### config.mk
export PLATFORM = asap7
export DESIGN_NAME = serial_link_arbiter
export DESIGN_NICKNAME = d
export VERILOG_FILES = /design/src/rtl/serial_link_arbiter.sv
export SDC_FILE = /design/constraint.sdc
export NUM_CORES = 1
export LEC_CHECK = 0
export BUFFER_PORTS_ARGS = -buffer_cell BUFx4_ASAP7_75t_R
export CAP_MARGIN = 25
export CELL_PAD_IN_SITES_DETAIL_PLACEMENT = 1
export CELL_PAD_IN_SITES_GLOBAL_PLACEMENT = 1
export CORE_ASPECT_RATIO = 0.5
export CORE_MARGIN = 1
export CORE_UTILIZATION = 49
export CORNER = WC
export DETAILED_ROUTE_END_ITERATION = 6
export GPL_TIMING_DRIVEN = 0
export PLACE_DENSITY = 0.9
export REMOVE_ABC_BUFFERS = 1
export SYNTH_ARGS = -nofsm -noshare
export SYNTH_HDL_FRONTEND = slang
export SYNTH_SLANG_ARGS = --single-unit
### constraint.sdc
# times in ps, capacitances in fF
create_clock -name clock_100KHz -period 1070 [get_ports clock_100KHz]
set_clock_uncertainty 20 [all_clocks]
set_input_delay 53.5 -clock clock_100KHz [delete_from_list [all_inputs] [get_ports clock_100KHz]]
set_output_delay 53.5 -clock clock_100KHz [all_outputs]
set_load 1 [all_outputs]
### src/rtl/serial_link_arbiter.sv
`timescale 1ns/1ps
// serial_link_arbiter: round-robin owner of one serial deserializer link shared by N byte requesters.
// Each transaction sends the granted byte (preamble + 8 bits LSB first) and checks what comes back.
module serial_link_arbiter #(
    parameter int N       = 4,
    parameter int TIMEOUT = 32
) (
    input  logic           clock_100KHz,
    input  logic           reset,
    input  logic [N-1:0]   req,
    input  logic [8*N-1:0] req_data,
    output logic [N-1:0]   grant,
    output logic [N-1:0]   done,
    output logic [N-1:0]   err,
    output logic [7:0]     rx_byte,
    output logic           busy,
    output logic           des_write,
    output logic           des_data,
    output logic           des_ack,
    input  logic           des_status,
    input  logic           des_ready,
    input  logic [7:0]     des_byte
);
    localparam int PW = (N > 1) ? $clog2(N) : 1;
    localparam int TW = $clog2(TIMEOUT);

    typedef enum logic [2:0] {IDLE, FLUSH, PRE, SHIFT, WAIT_RDY, ACK, RELEASE, DONE_ERR} state_t;

    state_t        state, state_next;
    logic [PW-1:0] ptr, gidx, sel_idx, idx;
    logic [7:0]    lane [N];
    logic [7:0]    sel_byte, shift, cmp;
    logic [2:0]    cnt;
    logic [TW-1:0] timer;
    logic          sel_found, rel_first, finish;

    for (genvar i = 0; i < N; i++) begin : g_lane
        assign lane[i] = req_data[8*i +: 8];
    end

    // Later iterations win, so walking k downward leaves the first request at or after ptr.
    always_comb begin
        sel_found = 1'b0;
        sel_idx   = '0;
        sel_byte  = '0;
        idx       = '0;
        for (int k = N - 1; k >= 0; k--) begin
            idx = PW'((int'(ptr) + k) % N);
            if (req[idx]) begin
                sel_found = 1'b1;
                sel_idx   = idx;
                sel_byte  = lane[idx];
            end
        end
    end

    always_ff @(posedge clock_100KHz or posedge reset) begin
        if (reset) state <= IDLE;
        else       state <= state_next;
    end

    always_comb begin
        state_next = state;
        case (state)
            IDLE:     state_next = des_ready ? FLUSH : (!des_status && sel_found) ? PRE : IDLE;
            FLUSH:    state_next = IDLE;
            PRE:      state_next = SHIFT;
            SHIFT:    state_next = (cnt == 3'd7) ? WAIT_RDY : SHIFT;
            WAIT_RDY: state_next = des_ready ? ACK : (timer == TW'(TIMEOUT - 1)) ? DONE_ERR : WAIT_RDY;
            ACK:      state_next = RELEASE;
            RELEASE:  state_next = des_ready ? RELEASE : IDLE;
            DONE_ERR: state_next = IDLE;
            default:  state_next = IDLE;
        endcase
    end

    assign finish = (state == RELEASE && !des_ready) || state == DONE_ERR;

    always_ff @(posedge clock_100KHz or posedge reset) begin
        if (reset) begin
            ptr       <= '0;
            gidx      <= '0;
            grant     <= '0;
            shift     <= '0;
            cmp       <= '0;
            cnt       <= '0;
            timer     <= '0;
            rx_byte   <= '0;
            rel_first <= 1'b0;
        end else begin
            if (state == IDLE && state_next == PRE) begin
                shift <= sel_byte;
                cmp   <= sel_byte;
                grant <= N'(1) << sel_idx;
                gidx  <= sel_idx;
            end
            if (state == PRE) begin
                cnt   <= '0;
                timer <= '0;
            end
            if (state == SHIFT) begin
                shift <= shift >> 1;
                cnt   <= cnt + 3'd1;
            end
            if (state == WAIT_RDY) begin
                timer <= timer + 1'b1;
                if (des_ready) rx_byte <= des_byte;
            end
            if (finish) begin
                grant <= '0;
                ptr   <= PW'((int'(gidx) + 1) % N);
            end
            rel_first <= state == ACK;
        end
    end

    always_comb begin
        busy      = state != IDLE;
        des_write = state == PRE || state == SHIFT;
        des_data  = state == SHIFT && shift[0];
        des_ack   = state == FLUSH || state == ACK;
        done      = ((state == RELEASE && rel_first) || state == DONE_ERR) ? grant : '0;
        err       = (state == DONE_ERR || (state == RELEASE && rel_first && rx_byte != cmp)) ? grant : '0;
    end
endmodule
==> impl_metrics.csv, run 1 <==
group,metric,value,unit
outcome,status,"completed",
yosys,synth_xor_area_frac,0.0250,
clocking,clock-sinks,44,
yosys,synth-seq-cells,44,
layout,n_fill_cell,896,
die,chipWidth,17.3,microns
yosys,ys_seq_area_frac,0.289,
clocking,numCtsBuffers,5,
power_and_ir_drop,power.share.clock,0.077,
die,die_h,9.67,microns
power_and_ir_drop,leakagePower,772,nW
clocking,cts-htree-levels,2,
layout,drive_gt1_frac,0.390,
grt,grt_pass1_wl,2.12,mm
power_and_ir_drop,pwr-share-comb,0.692,
worst_setup_path,cp-end-kind,"flop",
drt,drt_iter0_markers,174,
clocking,cts_tree,"done",
die,io_pins,72,
worst_setup_path,required,1128,ps
layout,antennaDiodeCount,0,
yosys,synth_compound_area_frac,0.306,
place,gp_congestion,0.574,
drt,drc,0,
timing,fin_crit_sh,0.616,
clocking,clock_tree.buffer_depth,2,
power_and_ir_drop,power.density,4190,mW/mm^2
drt,wl,1.30,mm
worst_hold_path,hp-class,"primary input to flop",
power_and_ir_drop,switchingPower,123,uW
clocking,clk_pin_slew,37,ps
worst_setup_path,cpPeakStageDelay,170,ps
drt,wire_per_inst,2.01,microns
power_and_ir_drop,peakVddDrop,1.21,mV
worst_setup_path,crit_arrival,717,ps
clocking,postCtsSetupBuffers,0,
yosys,synthAdderAreaFrac,0,
timing,setup_tns,0,ps
grt,track_usage,0.0974,
place,dpl.hpwl,1.02,mm
yosys,syn_area,57.6,sq um
timing,setup_violations,0,
drt,drtAntennaViolNets,0,
power_and_ir_drop,p_int,170,uW
layout,mostFrequentLayoutCells,"BUFx4 (76), INVx1 (53), NAND2x1 (53)",
die,coreArea,116,sq um
worst_setup_path,cp_cell_sequence,"AND2x4 -> AND5x1 -> NOR2x2 -> AO32x1 -> OR5x1 -> OA21x2",
grt,grt_pass1_vias,4558,
worst_setup_path,critPathLaunchType,"flop",
timing,slew_violations,0,
grt,grt_max_degree,37,
timing,final-hold-violation-count,0,
timing,worst_pin_slew,278,ps
timing,maxSlewHeadroom,0.132,
flow_run,drv_cap,0,
yosys,synth_cells,479,
die,core.rowCount,28,
drt,vias,4811,
worst_setup_path,worstPathMaxFanout,18,
yosys,synth_comb_area_leader,"compound AO/OA/AOI/OAI gates",
timing,max_freq,1520,MHz
grt,grt_overflow,0,
worst_setup_path,crit_slowest_cell,"AND5x1",
clocking,insertion_delay,84,ps
worst_setup_path,critical_path_class,"flop to flop",
power_and_ir_drop,p_seq_frac,0.231,
drt,firstDrtPassIters,4,
die,start_util,0.499,
drt,viasPerCell,7.41,
power_and_ir_drop,p_sw_frac,0.419,
timing,rsz0062_at_grt,"no",
yosys,syn_area_per_cell,0.120,sq um
layout,areaGrowthSynthToFinish,21.3,%
place,port_buffers,71,
yosys,yosys_warnings,1,
layout,final_common_cell,"BUFx4",
timing,finalHoldWorstSlack,17.1,ps
yosys,synth_simple_gate_area_share,0.286,
clocking,cts_root_buffer,"BUFx4",
die,die-area,168,sq um
layout,num-nets-final,640,
timing,min_period,659,ps
yosys,synth_cell_types,34,
critical path, delay by kind of cell (launching register included):
family / cells / cell delay [ps]
compound gates: 2 / 98
simple gates: 4 / 374
flops: 1 / 153
power groups by stage:
stage / logic (mW) / clock network, mW / registers [mW]
final: 0.203 / 0.0225 / 0.0678
after global routing: 0.212 / 0.0239 / 0.0688
after CTS: 0.202 / 0.0227 / 0.0677
after detailed placement: 0.201 / 0 / 0.0687
after global placement: 0.176 / 0 / 0.0822
after floorplan: 0.148 / 0 / 0.0771
routing by layer:
layer	GRT usage	routed length, microns	share of wire
M3	0.199	638	0.49
M5	0.0269	49	0.038
M6	0	0	0
M7	0	0	0
M2	0.225	503	0.39
M4	0.0208	111	0.085
synth_stat cells (all sizes together):
master,instances,share of area
NAND2,53,0.080
AO221,1,0.0025
NOR2,22,0.034
OR3,13,0.020
DFFASRHQN,44,0.29
XOR2,1,0.0028
OAI21,5,0.010
OR2,10,0.015
XNOR2,8,0.022
BUF,36,0.050
AOI211,10,0.030
AO22,1,0.0023
OR5,8,0.016
INV,56,0.043
OA21,38,0.067
AOI21,26,0.053
AND5,1,0.0020
AO32,9,0.018
OAI22,6,0.015
AOI22,1,0.0025
AND3,13,0.022
AND4,18,0.032
AND2,29,0.045
OA211,33,0.067
OR4,11,0.019
AO21,25,0.038
TIEHI,1,0.00076
area by class of cell:
cell class	instances	area (sq um)	area share
Multi-Input combinational cell	342	35.6	0.508
Sequential cell	44	16.7	0.238
Timing Repair Buffer	99	10.8	0.155
Inverter	56	2.49	0.0356
Tie cell	44	1.92	0.0275
Tap cell	56	1.63	0.0233
Clock buffer	8	0.831	0.0119
final timing paths:
kind | from | end | slack (ps) | cells past startpoint
worst max-delay path | state[0]$_DFF_PP0_ | shift[5]$_DFFE_PP0P_ | 411 | 6
worst min-delay path | des_byte[5] | rx_byte[5]$_DFFE_PP0P_ | 17 | 3
worst max register to register | state[0]$_DFF_PP0_ | shift[5]$_DFFE_PP0P_ | 411 | 6
worst min register to register | timer[2]$_DFFE_PP0P_ | timer[2]$_DFFE_PP0P_ | 71 | 1
max in group asynchronous | reset | shift[2]$_DFFE_PP0P_ | 870 | 6
min in group asynchronous | reset | timer[3]$_DFFE_PP0P_ | 23 | 4
kinds of logic after synthesis:
family	count (synthesis)
and+or+nand+nor	178
other	1
AOI/OAI and AO/OA	155
buffers and inverters	92
DFF	44
xor gates and xnor gates	9
registers in the layout, summed over array words and instances (netlist names):
register   count
cmp            8
cnt            3
gidx           2
grant          4
ptr            2
rel_first      1
rx_byte        8
shift          8
state          3
timer          5
what timing repair did:
item | CTS | global route
endpoints found under the hold margin | 18 | 0
hold buffers | 11 | 0
endpoints found under the setup margin | 0 | 0
gates resized for setup | 0 | 0
stage by stage:
| stage | worst slack, ps | area [sq um] | util | power (mW) | instances |
|---|---|---|---|---|---|
| global route | 393 | 69.9 | 0.605 | 0.305 | 649 |
| detailed placement | 424 | 68.3 | 0.591 | 0.270 | 630 |
| floorplan | -59.9 | 56.6 | - | 0.225 | 486 |
| CTS | 418 | 69.9 | 0.605 | 0.293 | 649 |
| finish | 411 | 69.9 | 0.605 | 0.293 | 649 |
| global placement | -250 | 65.5 | 0.567 | 0.258 | 613 |
Note: power is estimated with default switching activity, not from simulation.
==> run 2, diff against run 1 <==
--- a/config.mk
+++ b/config.mk
@@ -11,11 +11,11 @@
 export CELL_PAD_IN_SITES_GLOBAL_PLACEMENT = 1
 export CORE_ASPECT_RATIO = 0.5
 export CORE_MARGIN = 1
-export CORE_UTILIZATION = 49
+export CORE_UTILIZATION = 45
 export CORNER = WC
 export DETAILED_ROUTE_END_ITERATION = 6
 export GPL_TIMING_DRIVEN = 0
-export PLACE_DENSITY = 0.9
+export PLACE_DENSITY = 0.84
 export REMOVE_ABC_BUFFERS = 1
 export SYNTH_ARGS = -nofsm -noshare
 export SYNTH_HDL_FRONTEND = slang
==> constraint.sdc (replaced) <==
# times in ps, capacitances in fF
create_clock -name clock_100KHz -period 680 [get_ports clock_100KHz]
set_clock_uncertainty 20 [all_clocks]
set_input_delay 34 -clock clock_100KHz [delete_from_list [all_inputs] [get_ports clock_100KHz]]
set_output_delay 34 -clock clock_100KHz [all_outputs]
set_load 1 [all_outputs]
==> run 2 against run 1 <==
Die area is 7.4% higher. Global-route usage is 0.67 points lower. Register-to-register slack worse by 370 ps. Clock power is 49% higher.
==> impl_metrics.csv, run 2 (same netlist as run 1, synthesis figures left out) <==
group,metric,value,unit
place,port_buffers,71,
clocking,numCtsBuffers,5,
power_and_ir_drop,peakVddDrop,2.10,mV
power_and_ir_drop,leakagePower,782,nW
layout,antennaDiodeCount,0,
place,place_ws,20.6,ps
drt,wire_per_inst,1.98,microns
grt,grt_max_degree,37,
worst_setup_path,reg2regPathDepth,8,
worst_setup_path,worstPathMaxFanout,36,
worst_setup_path,crit_path_end,"shift[4]$_DFFE_PP0P_",
timing,setup_violations,0,
drt,drt-m2-wl,547,microns
worst_setup_path,crit_arrival,677,ps
grt,grt_overflow,0,
layout,drive_gt1_frac,0.402,
worst_setup_path,cpPeakStageDelay,129,ps
place,dpl.hpwl,1.00,mm
drt,wl_m3,620,microns
clocking,cts_tree,"done",
worst_hold_path,hp-class,"primary input to flop",
power_and_ir_drop,p_int,264,uW
die,die_h,10.0,microns
drt,firstDrtPassIters,4,
grt,grt_pass1_vias,4684,
worst_setup_path,cp-end-kind,"flop",
clocking,insertion_delay,83,ps
power_and_ir_drop,power.share.clock,0.073,
clocking,cts_root_buffer,"BUFx4",
power_and_ir_drop,p_seq_frac,0.233,
die,start_util,0.462,
grt,grt_pass1_wl,2.16,mm
die,chipWidth,18.0,microns
timing,setup_tns,0,ps
timing,rsz0062_at_grt,"no",
place,place_area,68.3,sq um
drt,viasPerCell,7.30,
flow_run,drv_cap,0,
power_and_ir_drop,power.density,6480,mW/mm^2
die,io_pins,72,
worst_setup_path,cp_cell_sequence,"BUFx6f -> BUFx6f -> INVx2 -> OA211x2 -> AOI21x1 -> AND4x1 -> OR5x1 -> OA21x2",
power_and_ir_drop,p_sw_frac,0.423,
layout,areaGrowthSynthToFinish,23.0,%
layout,final_cells,662,
drt,wl_m4,103,microns
layout,mostFrequentLayoutCells,"BUFx4 (76), INVx1 (53), NAND2x1 (53)",
timing,final-hold-violation-count,0,
drt,drc,0,
worst_setup_path,cp-startpoint,"ptr[0]$_DFFE_PP0P_",
die,core.rowCount,29,
place,placed_cells,631,
drt,wl,1.31,mm
place,gp_congestion,0.571,
power_and_ir_drop,pwr-share-comb,0.694,
power_and_ir_drop,switchingPower,194,uW
die,die-area,180,sq um
die,coreArea,125,sq um
worst_setup_path,critical_path_class,"flop to flop",
grt,track_usage,0.0907,
timing,min_period,640,ps
layout,final_area,70.9,sq um
drt,drtAntennaViolNets,0,
worst_setup_path,critPathLaunchType,"flop",
timing,finalHoldWorstSlack,2.24,ps
timing,fin_crit_sh,0.941,
layout,reg.largest.list,"cmp x8, rx_byte x8, shift x8",
worst_setup_path,required,717,ps
clocking,clock-sinks,44,
worst_setup_path,regToRegStartpoint,"ptr[0]$_DFFE_PP0P_",
drt,drt_iter0_markers,131,
worst_setup_path,crit_slowest_cell,"DFFASRHQNx1",
timing,worst_pin_slew,261,ps
worst_setup_path,timing.rr.end,"shift[4]$_DFFE_PP0P_",
layout,final_common_cell,"BUFx4",
clocking,cts-htree-levels,2,
layout,num-nets-final,651,
outcome,status,"completed",
timing,maxSlewHeadroom,0.184,
clocking,clock_tree.buffer_depth,2,
worst_setup_path,path_common_cell,"BUFx6f",
worst_setup_path,rrSetupSlack,40,ps
drt,vias,4834,
timing,slew_violations,0,
clocking,clk_pin_slew,40,ps
timing,max_freq,1560,MHz
timing,fin_ws,40.1,ps
[run 2: worst min-delay path by stage]
| stage | from | end | slack, ps | depth (start not counted) |
|---|---|---|---|---|
| global route | des_ready | state[0]$_DFF_PP0_ | 0.3 | 3 |
| detailed placement | reset | timer[2]$_DFFE_PP0P_ | 41 | 2 |
| CTS | des_ready | state[0]$_DFF_PP0_ | 1 | 3 |
| finish | des_ready | state[0]$_DFF_PP0_ | 2 | 3 |
| floorplan | des_ready | state[0]$_DFF_PP0_ | 25 | 1 |
| global placement | des_byte[7] | rx_byte[7]$_DFFE_PP0P_ | 66 | 2 |
[run 2: area by class of cell]
cell class                      count  area [sq um]
Tap cell                           58          1.69
Fill cell                         946          53.8
Tie cell                           44          1.92
Sequential cell                    44          16.7
Timing Repair Buffer              110          11.6
Clock buffer                        7         0.656
Multi-Input combinational cell    342          35.7
Clock inverter                      1         0.102
Inverter                           56          2.49
[run 2: stage by stage]
stage / utilization / total power, mW
2_1_floorplan: - / 0.354
3_3_place_gp: 0.526 / 0.407
3_5_place_dp: 0.547 / 0.423
4_1_cts: 0.565 / 0.457
5_1_grt: 0.568 / 0.480
6_report: 0.568 / 0.460
[run 2: power by group through the flow]
stage               Clock, mW  Combinational [mW]  Sequential [mW]
floorplan                   0               0.233            0.121
global placement            0               0.277            0.130
detailed placement          0               0.314            0.109
CTS                    0.0339               0.316            0.108
global route           0.0356               0.335            0.109
finish                 0.0335               0.319            0.107
[run 2: layer usage]
metal  GRT usage  part of all wire  up-vias
M2         0.219              0.42     2642
M7             0                 0        -
M6             0                 0        0
M5        0.0199             0.033        0
M3         0.179              0.47      251
M1             -                 -     1884
M4        0.0207             0.078       57
[run 2: worst max-delay path, delay by kind of cell (launching register included)]
family,cells,cell delay (ps)
AO/OA/AOI/OAI,3,192
buffers and inverters,3,160
flip-flops,1,129
AND/OR/NAND/NOR,2,101
[run 2: timing repair]
action | in CTS | in global routing
hold buffers | 20 | 0
endpoints found under the setup margin | 0 | 14
resized for setup | 0 | 1
endpoints found under the hold margin | 53 | 0
setup buffers | 0 | 3
